`config.mk`:
```
export PLATFORM = asap7
export DESIGN_NAME = mem_access
export DESIGN_NICKNAME = d
export VERILOG_FILES = /design/src/rtl/mspu_pkg.sv /design/src/rtl/mem_access_lane_align.sv /design/src/rtl/mem_access.sv
export SDC_FILE = /design/constraint.sdc
export NUM_CORES = 1
export LEC_CHECK = 0
export BUFFER_PORTS_ARGS = -buffer_cell BUFx4_ASAP7_75t_R
export CAP_MARGIN = 0
export CORE_AREA = 1 1 13.4 22.9
export CORNER = WC
export CTS_CLUSTER_SIZE = 24
export DETAILED_ROUTE_END_ITERATION = 12
export DIE_AREA = 0 0 14.4 23.9
export PLACE_DENSITY = 0.66
export SKIP_LAST_GASP = 1
export SLEW_MARGIN = 20
export SYNTH_ARGS = -nofsm -noshare
export SYNTH_HDL_FRONTEND = slang
export SYNTH_SLANG_ARGS = --single-unit
```
`constraint.sdc`:
```
# times in ps, capacitances in fF
create_clock -name clk -period 559 [get_ports clk]
set_clock_uncertainty 5 [all_clocks]
set_input_delay 55.9 -clock clk [delete_from_list [all_inputs] [get_ports clk]]
set_output_delay 55.9 -clock clk [all_outputs]
set_load 2 [all_outputs]
```
`src/rtl/mspu_pkg.sv`:
```
// mspu_pkg: definitions shared by the memory-access stage and its helpers.
//   SIZE_*        encodings of the 2-bit access size (3 is treated as word)
//   state_t       memory-stage FSM states
//   is_misaligned true when an access cannot be served by a single aligned lane
package mspu_pkg;

  localparam logic [1:0] SIZE_BYTE = 2'd0;
  localparam logic [1:0] SIZE_HALF = 2'd1;
  localparam logic [1:0] SIZE_WORD = 2'd2;

  typedef enum logic {
    IDLE = 1'b0,
    WAIT = 1'b1
  } state_t;

  function automatic logic is_misaligned(input logic [1:0] size,
                                         input logic [1:0] addr_lo);
    logic mis;
    case (size)
      SIZE_BYTE: mis = 1'b0;
      SIZE_HALF: mis = addr_lo[0];
      default:   mis = (addr_lo != 2'b00);
    endcase
    return mis;
  endfunction

endpackage

```
`src/rtl/mem_access_lane_align.sv`:
```
// lane_align: purely combinational byte-lane formatting for the memory stage.
//   Store side: st_size/st_addr_lo/st_data -> st_be (byte enables) and
//               st_wdata (store data replicated across every candidate lane).
//   Load side:  ld_size/ld_addr_lo/ld_unsigned/ld_rdata -> ld_data, the
//               selected byte/half/word sign- or zero-extended to 32 bits.
module lane_align
  import mspu_pkg::*;
(
  input  logic [1:0]  st_size,
  input  logic [1:0]  st_addr_lo,
  input  logic [31:0] st_data,
  output logic [3:0]  st_be,
  output logic [31:0] st_wdata,
  input  logic [1:0]  ld_size,
  input  logic [1:0]  ld_addr_lo,
  input  logic        ld_unsigned,
  input  logic [31:0] ld_rdata,
  output logic [31:0] ld_data
);

  logic [7:0]  ld_byte;
  logic [15:0] ld_half;

  always_comb begin
    st_be    = '0;
    st_wdata = '0;
    case (st_size)
      SIZE_BYTE: begin
        st_be    = 4'b0001 << st_addr_lo;
        st_wdata = {4{st_data[7:0]}};
      end
      SIZE_HALF: begin
        // addr[0] is ignored here; only the half-word lane matters
        st_be    = st_addr_lo[1] ? 4'b1100 : 4'b0011;
        st_wdata = {2{st_data[15:0]}};
      end
      default: begin
        st_be    = 4'b1111;
        st_wdata = st_data;
      end
    endcase
  end

  always_comb begin
    ld_byte = '0;
    ld_half = '0;
    ld_data = '0;
    case (ld_addr_lo)
      2'd0:    ld_byte = ld_rdata[7:0];
      2'd1:    ld_byte = ld_rdata[15:8];
      2'd2:    ld_byte = ld_rdata[23:16];
      default: ld_byte = ld_rdata[31:24];
    endcase
    ld_half = ld_addr_lo[1] ? ld_rdata[31:16] : ld_rdata[15:0];
    case (ld_size)
      SIZE_BYTE: ld_data = ld_unsigned ? {24'h000000, ld_byte}
                                       : {{24{ld_byte[7]}}, ld_byte};
      SIZE_HALF: ld_data = ld_unsigned ? {16'h0000, ld_half}
                                       : {{16{ld_half[15]}}, ld_half};
      default:   ld_data = ld_rdata;
    endcase
  end

endmodule

```
`src/rtl/mem_access.sv`:
```
// mem_access: pipeline stage after execute. Non-memory ops pass straight to
// write-back with one cycle of latency; loads/stores issue one request on a
// single-outstanding req/ack data bus and stall execute until the ack.
//
// Optional feature (macro MEM_ACCESS_MISALIGN_TRAP_EN): misaligned half/word
// accesses are dropped without a bus request and flagged on 'misaligned'
// for one cycle. Without the macro 'misaligned' is tied low and the unused
// low address bits are ignored.
//
// Ports:
//   clk, reset            clock; asynchronous active-high reset
//   run + *_in, alu_result, unsigned_flag, mem_to_reg_in
//                         execute-stage bundle, sampled only while idle
//   stall                 execute must hold its outputs (transaction pending)
//   run_out, wb_data, rd_out, reg_we_out
//                         write-back bundle, run_out pulses once per op
//   misaligned            one-cycle drop indication (feature build only)
//   dmem_req/addr/we/be/wdata, dmem_ack, dmem_rdata
//                         data-memory bus; request fields stable until ack
module mem_access
  import mspu_pkg::*;
(
  input  logic        clk,
  input  logic        reset,
  input  logic        run,
  input  logic [31:0] alu_result,
  input  logic [1:0]  bytes_in,
  input  logic [31:0] wdata_in,
  input  logic        we_in,
  input  logic        re_in,
  input  logic        mem_to_reg_in,
  input  logic        unsigned_flag,
  input  logic [4:0]  rd_in,
  input  logic        reg_we_in,
  output logic        stall,
  output logic        run_out,
  output logic [31:0] wb_data,
  output logic [4:0]  rd_out,
  output logic        reg_we_out,
  output logic        misaligned,
  output logic        dmem_req,
  output logic [31:0] dmem_addr,
  output logic        dmem_we,
  output logic [3:0]  dmem_be,
  output logic [31:0] dmem_wdata,
  input  logic        dmem_ack,
  input  logic [31:0] dmem_rdata
);

  state_t state, state_next;

  // Transaction context captured at issue time
  logic [31:0] lat_addr;
  logic [1:0]  lat_size;
  logic        lat_unsigned;
  logic        lat_m2r;
  logic [4:0]  lat_rd;
  logic        lat_rwe;

  logic        is_mem;
  logic        trap;
  logic        accept_mem;
  logic        retire_mem;

  logic [3:0]  st_be;
  logic [31:0] st_wdata;
  logic [31:0] ld_data;

  lane_align u_lane_align (
    .st_size     (bytes_in),
    .st_addr_lo  (alu_result[1:0]),
    .st_data     (wdata_in),
    .st_be       (st_be),
    .st_wdata    (st_wdata),
    .ld_size     (lat_size),
    .ld_addr_lo  (lat_addr[1:0]),
    .ld_unsigned (lat_unsigned),
    .ld_rdata    (dmem_rdata),
    .ld_data     (ld_data)
  );

  always_comb begin
    state_next = state;
    is_mem     = we_in | re_in;
    trap       = 1'b0;
    accept_mem = 1'b0;
    retire_mem = 1'b0;
`ifdef MEM_ACCESS_MISALIGN_TRAP_EN
    trap = (state == IDLE) && run && is_mem &&
           is_misaligned(bytes_in, alu_result[1:0]);
`endif
    case (state)
      IDLE: begin
        if (run && is_mem && !trap) begin
          accept_mem = 1'b1;
          state_next = WAIT;
        end
      end
      WAIT: begin
        if (dmem_ack) begin
          retire_mem = 1'b1;
          state_next = IDLE;
        end
      end
      default: state_next = IDLE;
    endcase
  end

  always_ff @(posedge clk or posedge reset) begin
    if (reset) begin
      state <= IDLE;
    end else begin
      state <= state_next;
    end
  end

  assign stall     = (state != IDLE);
  // The word address is derived from the latched address so it can never
  // drift from the lane selection used for the load extract.
  assign dmem_addr = {lat_addr[31:2], 2'b00};

  always_ff @(posedge clk or posedge reset) begin
    if (reset) begin
      run_out      <= 1'b0;
      wb_data      <= '0;
      rd_out       <= '0;
      reg_we_out   <= 1'b0;
      dmem_req     <= 1'b0;
      dmem_we      <= 1'b0;
      dmem_be      <= '0;
      dmem_wdata   <= '0;
      lat_addr     <= '0;
      lat_size     <= SIZE_BYTE;
      lat_unsigned <= 1'b0;
      lat_m2r      <= 1'b0;
      lat_rd       <= '0;
      lat_rwe      <= 1'b0;
    end else begin
      run_out <= 1'b0;
      if (accept_mem) begin
        lat_addr     <= alu_result;
        lat_size     <= bytes_in;
        lat_unsigned <= unsigned_flag;
        lat_m2r      <= mem_to_reg_in;
        lat_rd       <= rd_in;
        lat_rwe      <= reg_we_in;
        dmem_req     <= 1'b1;
        dmem_we      <= we_in;
        dmem_be      <= st_be;
        dmem_wdata   <= st_wdata;
      end else if (retire_mem) begin
        dmem_req   <= 1'b0;
        run_out    <= 1'b1;
        // dmem_we still holds the issued direction: 0 means a load
        wb_data    <= (!dmem_we && lat_m2r) ? ld_data : lat_addr;
        rd_out     <= lat_rd;
        reg_we_out <= lat_rwe;
      end else if (state == IDLE && run) begin
        // plain ALU op, or a dropped misaligned access
        run_out    <= 1'b1;
        wb_data    <= alu_result;
        rd_out     <= rd_in;
        reg_we_out <= reg_we_in & ~trap;
      end
    end
  end

`ifdef MEM_ACCESS_MISALIGN_TRAP_EN
  always_ff @(posedge clk or posedge reset) begin
    if (reset) begin
      misaligned <= 1'b0;
    end else begin
      misaligned <= trap;
    end
  end
`else
  assign misaligned = 1'b0;
`endif

endmodule

```
`asap7_excerpts/config.mk`:
```
# From asap7/config.mk (excerpt)
# The design's config.mk overrides what is set with ?=.
export DONT_USE_CELLS          = *x1p*_ASAP7* *xp*_ASAP7*
export DONT_USE_CELLS          += SDF* ICG*
export PLACE_DENSITY ?= 0.60
export MIN_ROUTING_LAYER       ?= M2
export MIN_CLK_ROUTING_LAYER   ?= M4
export MAX_ROUTING_LAYER       ?= M7
```
`asap7_excerpts/tech.lef`:
```
# From asap7/lef/asap7_tech_1x_201209.lef (excerpt)
LAYER M2
  TYPE ROUTING ;
  DIRECTION HORIZONTAL ;
  WIDTH 0.018 ;
  PITCH 0.045 0.036 ;
END M2
LAYER M3
  TYPE ROUTING ;
  DIRECTION VERTICAL ;
  PITCH 0.036 ;
  WIDTH 0.018 ;
END M3
LAYER M4
  TYPE ROUTING ;
  DIRECTION HORIZONTAL ;
  PITCH 0.048 ;
  WIDTH 0.024 ;
END M4
LAYER M5
  TYPE ROUTING ;
  DIRECTION VERTICAL ;
  PITCH 0.048 ;
  WIDTH 0.024 ;
END M5
LAYER M6
  TYPE ROUTING ;
  DIRECTION HORIZONTAL ;
  PITCH 0.064 ;
  WIDTH 0.032 ;
END M6
LAYER M7
  TYPE ROUTING ;
  DIRECTION VERTICAL ;
  PITCH 0.064 ;
  WIDTH 0.032 ;
  TYPE ROUTING ;
  DIRECTION VERTICAL ;
END M7
# From asap7/lef/asap7sc7p5t_28_R_1x_220121a.lef (excerpt)
SITE asap7sc7p5t
  CLASS CORE ;
  SIZE 0.054 BY 0.270 ;
END asap7sc7p5t
```
`asap7_excerpts/setRC.tcl`:
```
# From asap7/setRC.tcl (excerpt)
# kohm/um and fF/um, for estimates until the routed wires are extracted.
set_layer_rc -layer M2 -resistance 4.62311E-02 -capacitance 1.84542E-01
set_layer_rc -layer M3 -resistance 3.63251E-02 -capacitance 1.53955E-01
set_layer_rc -layer M4 -resistance 2.03083E-02 -capacitance 1.89434E-01
set_layer_rc -layer M5 -resistance 1.93005E-02 -capacitance 1.71593E-01
set_layer_rc -layer M6 -resistance 1.18619E-02 -capacitance 1.76146E-01
set_layer_rc -layer M7 -resistance 1.25311E-02 -capacitance 1.47030E-01
set_wire_rc -signal -resistance 3.23151E-02 -capacitance 1.73323E-01
set_wire_rc -clock -resistance 5.13971E-02 -capacitance 1.44549E-01
```
`asap7_excerpts/cells.lib`:
```
/* Excerpt of the cell library that the flow read, with its values unchanged. It holds, for a
   selection of cell families, the type with the most total area after synthesis of run 1. It also
   covers part of the worst setup path after layout of run 1. Delay tables are given for some arcs
   of that path. Of an arc's conditions, only those that set its delay on the path are kept. Further
   tables are examples, with their first few index points only. Units and nominal conditions, the
   same in each file, are given once. Everything else is left out. */
/* asap7/lib/NLDM/asap7sc7p5t_INVBUF_RVT_SS_nldm_220122.lib.gz */
library (asap7sc7p5t_INVBUF_RVT_SS_nldm_211120) {
  delay_model : table_lookup;
  capacitive_load_unit (1,ff);
  leakage_power_unit : "1pW";
  time_unit : "1ps";
  voltage_unit : "1V";
  nom_temperature : 100;
  nom_voltage : 0.63;
  operating_conditions (PVT_0P63V_100C) {
    process : 1;
    temperature : 100;
    voltage : 0.63;
  }
  lu_table_template (delay_template_7x7_x1) {
    variable_1 : input_net_transition;
    variable_2 : total_output_net_capacitance;
  }
  cell (BUFx2_ASAP7_75t_R) {
    area : 0.0729;
    leakage_power () {
      value : 1885.9;
    }
    pin (Y) {
      direction : output;
      function : "A";
    }
    pin (A) {
      direction : input;
      capacitance : 0.5065;
    }
  }
  cell (BUFx3_ASAP7_75t_R) {
    area : 0.08748;
    pin (Y) {
      direction : output;
      function : "A";
      timing () {
        related_pin : "A";
        timing_sense : positive_unate;
        timing_type : combinational;
        cell_rise (delay_template_7x7_x1) {
          index_1 ("5, 10, 20, 40, 80, 160, 320");
          index_2 ("1.44, 2.88, 5.76, 11.52, 23.04, 46.08, 92.16");
          values ( \
            "21.6123, 25.3873, 32.0785, 44.7256, 69.5331, 118.873, 217.384", \
            "23.3848, 27.1437, 33.8478, 46.5008, 71.3093, 120.657, 219.173", \
            "27.1431, 30.8771, 37.5719, 50.2205, 75.0318, 124.384, 222.905", \
            "33.8486, 37.6256, 44.2903, 56.9299, 81.7746, 131.14, 229.669", \
            "43.5504, 47.4832, 54.324, 67.0602, 91.8163, 141.166, 239.709", \
            "57.0291, 61.3566, 68.4197, 81.1013, 105.991, 155.123, 253.688", \
            "75.1665, 80.082, 87.7301, 100.672, 125.284, 174.562, 273.628" \
          );
        }
      }
    }
    pin (A) {
      direction : input;
      capacitance : 0.587707;
    }
  }
  cell (INVx1_ASAP7_75t_R) {
    area : 0.04374;
    leakage_power () {
      value : 707.158;
    }
    pin (Y) {
      direction : output;
      function : "!A";
    }
    pin (A) {
      direction : input;
      capacitance : 0.578766;
    }
  }
}
/* asap7/lib/NLDM/asap7sc7p5t_OA_RVT_SS_nldm_211120.lib.gz */
library (asap7sc7p5t_OA_RVT_SS_nldm_211120) {
  lu_table_template (delay_template_7x7_x1) {
    variable_1 : input_net_transition;
    variable_2 : total_output_net_capacitance;
  }
  cell (OA21x2_ASAP7_75t_R) {
    area : 0.10206;
    leakage_power () {
      value : 2495.68;
    }
    pin (Y) {
      direction : output;
      function : "(A1 * B) + (A2 * B)";
      timing () {
        related_pin : "B";
        timing_sense : positive_unate;
        timing_type : combinational;
        when : "(A1 * !A2)";
        cell_rise (delay_template_7x7_x1) {
          index_1 ("5, 10, 20, 40, 80, 160, 320");
          index_2 ("1.44, 2.88, 5.76, 11.52, 23.04, 46.08, 92.16");
          values ( \
            "31.3748, 37.1879, 47.3201, 66.2706, 103.404, 177.302, 324.842", \
            "32.7354, 38.5181, 48.6489, 67.6206, 104.745, 178.646, 326.18", \
            "35.238, 41.0318, 51.1656, 70.1338, 107.277, 181.18, 328.713", \
            "40.1875, 45.9779, 56.11, 75.0625, 112.223, 186.125, 333.661", \
            "48.4416, 54.4008, 64.7197, 83.7389, 120.904, 194.813, 342.381", \
            "60.4605, 66.692, 77.1917, 96.3661, 133.995, 207.638, 355.171", \
            "77.876, 84.6309, 95.6108, 115.022, 152.373, 226.569, 374.313" \
          );
        }
      }
    }
    pin (A1) {
      direction : input;
      capacitance : 0.513005;
    }
    pin (A2) {
      direction : input;
      capacitance : 0.542924;
    }
    pin (B) {
      direction : input;
      capacitance : 0.531608;
    }
  }
}
/* asap7/lib/NLDM/asap7sc7p5t_SEQ_RVT_SS_nldm_220123.lib */
library (asap7sc7p5t_SEQ_RVT_SS_nldm_220123) {
  power_lut_template (passive_power_template_7x1) {
    variable_1 : input_transition_time;
  }
  cell (DFFASRHQNx1_ASAP7_75t_R) {
    area : 0.37908;
    leakage_power () {
      value : 4004.39;
    }
    pin (QN) {
      direction : output;
      function : "IQN";
    }
    pin (CLK) {
      direction : input;
      capacitance : 0.433982;
      internal_power () {
        when : "(!D * !RESETN * !SETN * !QN)";
        rise_power (passive_power_template_7x1) {
          index_1 ("5, 10, 20");
          values ( \
            "0.212268, 0.210696, 0.208206" \
          );
        }
      }
    }
    pin (D) {
      direction : input;
      capacitance : 0.527811;
    }
    pin (RESETN) {
      direction : input;
      capacitance : 0.704025;
    }
    pin (SETN) {
      direction : input;
      capacitance : 1.02641;
    }
    ff (IQN,IQNN) {
      clear : "!SETN";
      clocked_on : "CLK";
      next_state : "!D";
      preset : "!RESETN";
    }
  }
}
/* asap7/lib/NLDM/asap7sc7p5t_SIMPLE_RVT_SS_nldm_211120.lib.gz */
library (asap7sc7p5t_SIMPLE_RVT_SS_nldm_211120) {
  lu_table_template (delay_template_7x7_x1) {
    variable_1 : input_net_transition;
    variable_2 : total_output_net_capacitance;
  }
  cell (OR2x2_ASAP7_75t_R) {
    area : 0.08748;
    pin (Y) {
      direction : output;
      function : "(A) + (B)";
      timing () {
        related_pin : "A";
        timing_sense : positive_unate;
        timing_type : combinational;
        cell_rise (delay_template_7x7_x1) {
          index_1 ("5, 10, 20, 40, 80, 160, 320");
          index_2 ("1.44, 2.88, 5.76, 11.52, 23.04, 46.08, 92.16");
          values ( \
            "26.5047, 31.896, 41.6538, 60.4167, 97.4652, 171.341, 318.912", \
            "28.418, 33.8042, 43.5927, 62.2997, 99.3526, 173.225, 320.796", \
            "32.0433, 37.4156, 47.1806, 66.0498, 103.057, 176.985, 324.576", \
            "39.2447, 44.5833, 54.3322, 73.097, 110.187, 184.125, 331.714", \
            "50.5285, 55.9877, 65.806, 84.5862, 121.662, 195.559, 343.154", \
            "66.483, 72.3108, 82.182, 100.862, 137.936, 211.844, 359.441", \
            "88.6842, 95.2342, 105.67, 124.515, 161.561, 235.458, 383.061" \
          );
        }
      }
    }
    pin (A) {
      direction : input;
      capacitance : 0.473034;
    }
    pin (B) {
      direction : input;
      capacitance : 0.486821;
    }
  }
}
```
* Yosys cells after proc, flatten, opt, wreduce, memory -nomap -nowiden
Cells that the tools add are included.
** Cells by class
- Order comparisons :: 0
- Bitwise gates (word level) :: 3
- Reduce and logical (&&, ||, !) cells :: 10
- Multiply operators :: 0
- Multiplexer cells :: 26
- Add/subtract/negate cells :: 0
- Equality and inequality tests :: 4
- Divide/modulo/power cells :: 0
- Shift-type cells :: 1
** Operators by type and width (count)
- $mux W32 :: 5
- $pmux W32 S2 :: 2
- $pmux W8 S3 :: 1
- $mux W16 :: 1
- $mux W1 :: 12
- $mux W5 :: 2
- $pmux W4 S2 :: 1
- $eq A2 B1 Y1 const B :: 3
- $logic_not A2 Y1 :: 3
- $mux W4 :: 1
- $reduce_bool A2 Y1 :: 2
- $shl A1 B2 Y4 const A :: 1
- $logic_and A1 B1 Y1 :: 3
- $eq A2 B2 Y1 const B :: 1
- $not A1 Y1 :: 2
- $pmux W1 S2 :: 1
- $reduce_and A2 Y1 :: 1
- $logic_not A1 Y1 :: 1
- $or A1 B1 Y1 :: 1
** Storage, ports and cells
- Register bits after elaboration :: 120
- Bits in latches :: 0
- Memories :: 0
- ROM bits :: 0
- Memory bits (writable) :: 0
- Bits of input ports :: 112
- Logic and storage cells :: 59
- Output and inout bits :: 111

* Longest topological paths before layout
Gate-level depths: netlist of run 1.
- Word-level depth :: 6
- Gate-level depth with buffers :: 8
- Mapped depth without buffers :: 6

* By module
A second synthesis of run 1 with hierarchy kept.
** Second synthesis, totals
- Cells, all modules :: 856
- Area, all modules :: 109.992 um^2
** By module, submodules not included
- mem_access :: cells an instance 667, area an instance 92.131 um^2, seq. area each 45.490 um^2, times used 1
- lane_align :: cells an instance 189, area an instance 17.860 um^2, seq. area each 0.000 um^2, times used 1

* Worst setup path after synthesis of run 1
No wires, ideal clock.
- Kind :: reg2reg
- From :: reg state (netlist: stall)
- To :: reg wb_data[1]
- Library setup time :: 35.8 ps
- Path buffers :: 2
- Cell stages (with the launch flop) :: 9
- Arrival :: 380.2 ps
- Slack :: 138.0 ps
- Period minus slack after synthesis :: 421.0 ps
- Data required time :: 518.2 ps
- Cell sequence :: DFFASRHQNx1 AND2x2 OA21x2 OR2x2 BUFx6f INVx2 BUFx3 AND3x1 AO221x1
** On the way
- Cells in the longest elaborated chain, start to end :: 4
- Elaborated cells on any way between the ends :: 8
- Classes of those cells :: mux (3); bitwise (2); reduce/logical (3)
** Ends and longest elaborated chain
- start, declared :: RTL line mem_access.sv:50 : state_t state, state_next;
- start signal, assigned :: RTL line mem_access.sv:113 : state <= state_next;
- $not A1 Y1
- $logic_and A1 B1 Y1 :: RTL line mem_access.sv:158 : end else if (state == IDLE && run) begin
- $reduce_bool A2 Y1 (no line)
- $reduce_and A2 Y1 (no line)
- end signal, assigned :: RTL line mem_access.sv:155 : wb_data <= (!dmem_we && lat_m2r) ? ld_data : lat_addr;
- end signal, assigned :: RTL line mem_access.sv:161 : wb_data <= alu_result;
- end, declared :: RTL line mem_access.sv:37 : output logic [31:0] wb_data,
Several ways; a longest one is shown, not always the timed one.
A chain may end at the register's enable or synchronous reset.

* Final worst setup path of run 1
- From :: reg state (netlist: stall)
- To :: reg wb_data[9]
Same word-level chain as after synthesis.

* The excerpt's cells in the synthesized netlist of run 1
** Cells by type
- DFFASRHQNx1 :: count 120, area of all instances 45.490 um^2
- OA21x2 :: count 111, area of all instances 11.329 um^2
- INVx1 :: count 141, area of all instances 6.167 um^2
- BUFx2 :: count 81, area of all instances 5.905 um^2
- OR2x2 :: count 41, area of all instances 3.587 um^2
- BUFx3 :: count 5, area of all instances 0.437 um^2
- other types (24) :: count 305, area of all instances 32.849 um^2
- total :: count 804, area of all instances 105.763 um^2

* Worst setup path after layout of run 1, arc by arc
With extracted wires. A load is pins plus wire; the timer also models wire resistance, so a delay can differ from the table's value at that load.
** Launch
- Kind :: reg2reg
- Launch clock arrival :: 112.7 ps
** Arc by arc
- DFFASRHQNx1 :: timing arc CLK->QN, transitions rise->rise, wire delay to the input 0.0 ps, input transition 17.0 ps, load capacitance 2.79 fF, arc delay 100.6 ps, arrival at the output 213.3 ps
- AND2x2 :: timing arc A->Y, transitions rise->rise, wire delay to the input 0.1 ps, input transition 61.4 ps, load capacitance 4.39 fF, arc delay 52.2 ps, arrival at the output 265.6 ps
- OA21x2 :: timing arc B->Y, transitions rise->rise, wire delay to the input 0.3 ps, input transition 40.5 ps, load capacitance 2.34 fF, arc delay 43.9 ps, arrival at the output 309.7 ps
- OR2x2 :: timing arc A->Y, transitions rise->rise, wire delay to the input 0.1 ps, input transition 25.6 ps, load capacitance 1.84 fF, arc delay 35.5 ps, arrival at the output 345.3 ps
- BUFx3 :: timing arc A->Y, transitions rise->rise, wire delay to the input 0.1 ps, input transition 20.2 ps, load capacitance 38.47 fF, arc delay 96.7 ps, arrival at the output 442.1 ps
- OA33x2 :: timing arc B3->Y, transitions rise->rise, wire delay to the input 20.2 ps, input transition 215.1 ps, load capacitance 0.69 fF, arc delay 76.5 ps, arrival at the output 538.8 ps
- OA21x2 :: timing arc B->Y, transitions rise->rise, wire delay to the input 0.1 ps, input transition 21.6 ps, load capacitance 0.58 fF, arc delay 32.2 ps, arrival at the output 571.0 ps
** End of the path
- Arrival :: 571.0 ps
- Data required time :: 630.8 ps
- Slack :: 59.8 ps

==> flow_results.org, run 1 <==
** Global route
- Entering global routing, the biggest net connects 59 pins.
- GR M2 Demand/Resource :: 19.39%
- The first global-routing pass estimated 4355 um of wire.
- The via count of the first global-routing pass came to 7927.
- Across every metal layer, demand over resource in global routing totals 10.33%.
- The total overflow left after global routing is 0.
- Busiest layer in global routing :: M3
- GRT M3 Usage :: 22.68%
- Global Route M4 Usage :: 4.157%

** Critical path
- WS Path Type :: reg -> reg
- Data on the critical path is required at its endpoint by 631 ps.
- The worst setup path is captured at a flip-flop.
- STA classifies the critical path startpoint as a flip-flop.
- In this run the worst path has a maximum fanout of 43.
- Endpoint arrival time on the critical path :: 571 ps

** Clocking
- Buffer levels on the longest clock path :: 2
- Clock insertion delay at the later pin of the skew report :: 114 ps
- In this run the clock root is driven by a BUFx8_ASAP7_75t_R.
- After clock tree synthesis, the clock-pin slew on the worst setup and hold paths is 18 ps.
- Clock tree synthesis inserted a total of 17 buffers.
- Clock tree from TritonCTS :: built
- Number of H-tree levels :: 4
- For this design, the sink count on the clock tree is 120.
- Number of setup buffers added after CTS :: 0

** STA
- Number of max-slew violations in the final report :: 0
- For the pin with the worst max-slew slack, the measured transition is 233.8 ps.
- Setup violations remaining at the end of the flow were counted as 0.
- Unrepaired setup endpoints after global routing :: false
- For this run, the top clock speed supported by timing is 2.003 GHz.
- Subtracting the final worst setup slack from the clock period gives 499.2 ps.
- In the finished design, the share of the clock period the worst path needs comes to 89.31%.
- Setup total negative slack on the finished layout was measured at 0 ps.
- Count of final hold-check violations :: 0
- Headroom to the max-slew limit came out at 26.95%.

** Floorplan
- I/O pin cnt :: 223
- Die area :: 344.2 um2
- Core region area :: 267.1 um2
- The floorplan step set the die height to 23.90 um.
- For this configuration, the core starts out at a cell density of 39.60%.
- Die X :: 14.40 um
- The floorplan has 80 rows.

** Final layout
- Filler cells :: 1491
- Most frequent cells in the layout :: BUFx4_ASAP7_75t_R, INVx1_ASAP7_75t_R, DFFASRHQNx1_ASAP7_75t_R, TIEHIx1_ASAP7_75t_R, OA21x2_ASAP7_75t_R
- Ant. Diodes :: 0
- The area growth from synthesis to layout is 32.86%.
- The net count of the finished layout is 1210.
- Proportion of layout cells with a drive suffix above 1 :: 47.03%
- The library cell used most frequently in the layout, excluding fill and tap cells, is BUFx4_ASAP7_75t_R.

** Synthesis
- Number of flip-flops and latches in the synthesized netlist :: 120
- Netlist Area Pre-Place :: 105.8 um2
- For this run, the number of Yosys warnings is 1.
- Sequential-to-total area share from yosys stat :: 43.01%
- Synth unique cells :: 30
- Each instance of the synthesized netlist takes up on average 0.1315 um2.
- Synthesis produced 804 cells.

** Detailed routing
- DRC violations left :: 0
- The routed layout has 8334 vias.
- M2 WL :: 956 um
- In the routed layout, each cell is associated on average with a via count of 6.562.
- Total length of routed M4 wires :: 280 um
- The first routing iteration left 200 violations.
- Dividing the detail-routed wire length by the instance count gives 2.294 um.
- Remaining antenna violation count after routing :: 0
- Routed wl M3 :: 1539 um
- Wires add up to 2913 um.
- The pre-antenna-repair detailed-routing pass consisted of 4 iterations.

** Min path
- Worst min-delay path category :: in -> async

** Power
- Static Leakage :: 1437 nW
- Power density relative to cell area :: 6853 mW/mm2
- Final Power :: 0.0009630 W
- Max IR drop VDD :: 2.653 mV

** Placement
- Post-detailed-placement half-perimeter wirelength :: 2186 um
- Port-buffer cells :: 219
- Final GP Congestion :: 0.5678

** Job
- Max-cap violation count :: 0

** Run status
- The run finished with clean final reports.
[kinds of logic (layout without fill, tap and decap cells)]
kind of cell           Yosys count  after routing  share of synthesized area [%]
AOI/OAI and AO/OA              260            260                          28.43
buffers and inverters          236            421                          12.88
and+or+nand+nor                186            186                          15.61
DFF                            120            120                          43.01
other                            2            123                        0.08271
[repair_timing]
| action | 4_1_cts | 5_1_grt |
|---|---|---|
| hold endpoints to repair | 57 | 0 |
| gates resized for setup | 0 | 0 |
| hold buffers | 13 | 0 |
[synthesized netlist by cell type (all sizes together)]
library cell  number  area, um2
AO222             16      2.799
INV              144      6.342
NAND2             57      4.986
AND3              22      1.925
AOI21             12      1.400
AOI221            17      3.470
AO221              4     0.5832
AO22               1     0.1312
NOR3               1     0.2916
AO21              58      5.074
OAI21              2     0.2333
OA22               4     0.5832
NOR2               3     0.2624
BUF               92      7.275
AND2              37      3.237
TIEHI              1    0.04374
AOI22              5     0.7290
AND4               1     0.1166
OA33               8      1.166
OR2               41      3.587
DFFASRHQN        120      45.49
TIELO              1    0.04374
OA211             22      2.566
OR3               24      2.100
OA21             111      11.33
[power by group]
group / internal, W / leakage, nW / switching (W)
combinational: 0.000192 / 968 / 0.000167
sequential: 0.000263 / 312 / 0.0000316
clock: 0.000213 / 158 / 0.0000942
[flip-flops by register name, summed over array words and instances (netlist names)]
name / cells
dmem_be: 4
stall: 1
dmem_wdata: 32
lat_size: 2
lat_unsigned: 1
lat_m2r: 1
reg_we_out: 1
rd_out: 5
lat_rd: 5
dmem_req: 1
run_out: 1
wb_data: 32
lat_rwe: 1
dmem_we: 1
lat_addr: 32
[per-stage QoR]
stage	setup WS, ps	instances	util [%]	hold WS [ps]	area (um2)
final	59.77	1270	52.61	6.307	140.5
after global routing	45.47	1270	52.61	0.9988	140.5
after CTS	62.42	1270	52.61	1.818	140.5
after detailed placement	68.98	1226	49.47	79.02	132.1
after global placement	78.74	1226	49.47	79.63	132.1
after floorplan	138.0	925	-	43.42	111.1
[worst paths after layout]
kind                                      from        endpoint  cells past startpoint  slack, ps
min in group clk                   wdata_in[4]   dmem_wdata[4]                      4          7
worst min-delay path                     reset   dmem_wdata[7]                      3          6
worst max register to register           stall      wb_data[9]                      6         60
worst min register to register  dmem_wdata[17]  dmem_wdata[17]                      1         79
max in group asynchronous                reset     lat_addr[9]                      4        377
worst max-delay path                     stall      wb_data[9]                      6         60
[cell type report]
cell class / count / area [um2] / share of cell area, %
inverter: 144 / 6.401 / 4.555
clock buffer: 28 / 7.203 / 5.126
tie: 123 / 5.380 / 3.829
multi-input combinational: 446 / 46.57 / 33.14
timing repair buffer: 246 / 24.57 / 17.48
sequential: 120 / 45.49 / 32.37
clock inverter: 3 / 0.2479 / 0.1764
tap: 160 / 4.666 / 3.320
[layer usage]
layer	share of wire, %	up-vias
M1	-	3104
M2	33	4572
M3	53	537
M4	9.6	121
M5	4.7	0
M6	0	0
M7	0	-
[critical path, cell delays in order (launching register included)]
cell and delay [ps]:
DFFASRHQNx1_ASAP7_75t_R 101, AND2x2_ASAP7_75t_R 52, OA21x2_ASAP7_75t_R 44, OR2x2_ASAP7_75t_R 36
BUFx3_ASAP7_75t_R 97, OA33x2_ASAP7_75t_R 76, OA21x2_ASAP7_75t_R 32
Power figures use the tool's default switching activity.
==> run 2, diff against run 1 <==
PLACE_DENSITY = 0.74   (was 0.66)
==> run 2 against run 1 <==
Compared with the run above:
- combinational power is essentially flat
- utilization grew 0.59 points
- total power grew 0.25%
- maximum frequency grew 4.9%
- hold slack gained 0.79 ps
- sequential power is essentially flat
- wire length shrank 1.1%
- register-to-register slack gained 24 ps
- clock power is essentially flat
- largest power group unchanged
- highest routed layer unchanged
==> flow_results.org, run 2 (synthesis gave the netlist of run 1 again) <==
** Min path
- The path class of the tightest hold or removal check is in -> reg.
- Min-delay src :: wdata_in[3]

** Power
- Logic pwr share :: 37.6%
- Power density relative to cell area :: 6794 mW/mm2
- The share of total power dissipated in sequential elements is 30.6%.
- Power comes to 0.0009655 W.
- Clock group share of total power :: 31.8%
- Max IR drop VDD :: 2.107 mV
- In this run switching power makes up 30.39% of total power.
- Net switching power :: 0.0002934 W
- Static Leakage :: 1469 nW
- Cell Int Power :: 0.0006706 W

** STA
- Setup repair after global routing left no endpoint under its margin.
- Worst slew pin tran :: 228.2 ps
- Total Neg Setup Slack :: 0 ps
- The count of final hold-check violations is 0.
- Worst Hold Margin :: 7.093 ps
- In the finished design, the share of the clock period the worst path needs comes to 85.10%.
- Once routing completed, OpenROAD measured the worst setup slack at 83.28 ps.
- Derived from the worst setup path, the maximum achievable clock frequency is 2.102 GHz.
- Setup violations remaining at the end of the flow were counted as 0.
- Subtracting the final worst setup slack from the clock period gives 475.7 ps.
- The number of max-slew violations in the final report was 0.
- Headroom to the max-slew limit came out at 28.69%.

** Clocking
- The clock net in this run drives a total of 120 sinks.
- Clock tree synthesis inserted a total of 17 buffers.
- After clock tree synthesis, the clock-pin slew on the worst setup and hold paths is 17 ps.
- CTS resizes :: 0
- Clock insertion delay at the later pin of the skew report :: 113 ps
- Number of H-tree levels :: 4
- In this run the clock root is driven by a BUFx8_ASAP7_75t_R.
- Clock tree from TritonCTS :: built
- The clock passes through at most 2 buffers.

** Critical path
- WS Path Type :: reg -> reg
- The worst register-to-register path begins at stall.
- Worst setup path startpoint :: stall
- Endpoint arrival time on the critical path :: 547 ps
- The worst setup path is captured at a flip-flop.
- Worst EP required :: 630 ps
- Along the worst path, the maximum fanout reaches 34.
- Startpoint class of the critical path :: flip-flop

** Placement
- Worst slack, placed :: 87.70 ps
- The HPWL after detailed placement is 2184 um.
- Buffers placed on the I/O ports in this run total 219.
- Final GP Congestion :: 0.5704

** Global route
- For this run the aggregate overflow at the end of global routing stands at 0.
- Entering global routing, the biggest net connects 74 pins.
- Global-route wire length before repair :: 4336 um
- Vias in the first global route :: 8007
- Global-route usage over all layers :: 10.25%

** Final layout
- The largest registers in the layout are dmem_wdata (32), lat_addr (32), wb_data (32).
- Filler cells :: 1394
- Across the whole layout, storage elements account for 45.49 um2.
- Nets@finish :: 1219
- Leaving out fill and tap cells, the most frequent cell in the layout is BUFx4_ASAP7_75t_R.
- For this run, the share of the core covered by cells in the final layout is 53.20%.
- In the layout the commonest cells are BUFx4_ASAP7_75t_R, INVx1_ASAP7_75t_R, DFFASRHQNx1_ASAP7_75t_R, TIEHIx1_ASAP7_75t_R, OA21x2_ASAP7_75t_R.
- Proportion of layout cells with a drive suffix above 1 :: 47.45%
- In the final layout, the multi-input gates occupy 46.57 um2.
- Relative to the synthesized area, the layout overhead comes to 34.35%.
- Ant. Diodes :: 0

** Detailed routing
- The detail route stage leaves a number of antenna-violating nets equal to 0.
- The detailed router finished its first iteration with 148 violations.
- Routed wl M3 :: 1487 um
- Summed over all layers, the routed wires come to 2881 um.
- Total length of routed M4 wires :: 316 um
- Initial DRT Pass Iterations :: 4
- After detailed routing, the number of vias per cell comes to 6.565.
- WL per Instance :: 2.253 um
- Via count of the routed design :: 8397
- The detailed router put a total of 903 um of wire on M2.
- For this run, design rule violations remaining after detail routing come to 0.

** Floorplan
- Die X :: 14.40 um
- Initial core utilization :: 39.60%
- The floorplan step set the die height to 23.90 um.
- Core Rows :: 80
- The die covers 344.2 um2.
- The core region is 267.1 um2.
- In this run the count of I/O pins placed on the die edge is 223.

** Job
- Max-cap violation count :: 0

** Run status
- Status :: complete, no violations
-- run 2: cell type report --
cell class,instances,area share (%)
tap,160,3.283
clock inverter,3,0.1744
timing repair buffer,255,18.40
clock buffer,28,5.069
tie,123,3.786
multi-input combinational,446,32.77
inverter,144,4.504
sequential,120,32.01
-- run 2: repair_timing --
item | 4_1_cts | 5_1_grt
hold endpoints to repair | 10 | 39
setup buffers | 0 | 0
hold buffers | 12 | 2
-- run 2: stage by stage --
| step | cell area (um2) | instances |
|---|---|---|
| after floorplan | 111.1 | 925 |
| after global placement | 132.5 | 1228 |
| after detailed placement | 132.5 | 1228 |
| after CTS | 140.8 | 1271 |
| after global routing | 142.1 | 1279 |
| final | 142.1 | 1279 |
-- run 2: final timing paths --
kind / slack (ps) / cells past startpoint / to
max reg2reg: 83 / 6 / rd_out[4]
max in group asynchronous: 340 / 7 / dmem_wdata[3]
min reg2reg: 79 / 1 / dmem_wdata[16]
min in group asynchronous: 8 / 4 / dmem_wdata[17]
max: 83 / 6 / rd_out[4]
min: 7 / 4 / dmem_wdata[3]
-- run 2: metal layers --
layer	GRT usage, %	part of all wire, %	vias to the layer above
M1	-	-	3122
M2	19.18	31	4577
M3	21.97	52	571
M4	4.408	11	127
M5	4.596	6.0	0
M6	0	0	0
M7	0	0	-
-- run 2: worst max-delay path, cell delays in order (launching register included) --
cell and delay (ps):
DFFASRHQNx1_ASAP7_75t_R 107, AND2x2_ASAP7_75t_R 57, OA21x2_ASAP7_75t_R 37, OR2x2_ASAP7_75t_R 41, INVx2_ASAP7_75t_R 93, OA211x2_ASAP7_75t_R 71
AO21x1_ASAP7_75t_R 25
-- run 2: power groups by stage --
stage | Clock (W) | Combinational, W | Sequential [W]
after detailed placement | 0 | 0.000360 | 0.000297
after floorplan | 0 | 0.000248 | 0.000291
final | 0.000307 | 0.000363 | 0.000295
after CTS | 0.000310 | 0.000363 | 0.000295
after global routing | 0.000316 | 0.000380 | 0.000298
after global placement | 0 | 0.000358 | 0.000297
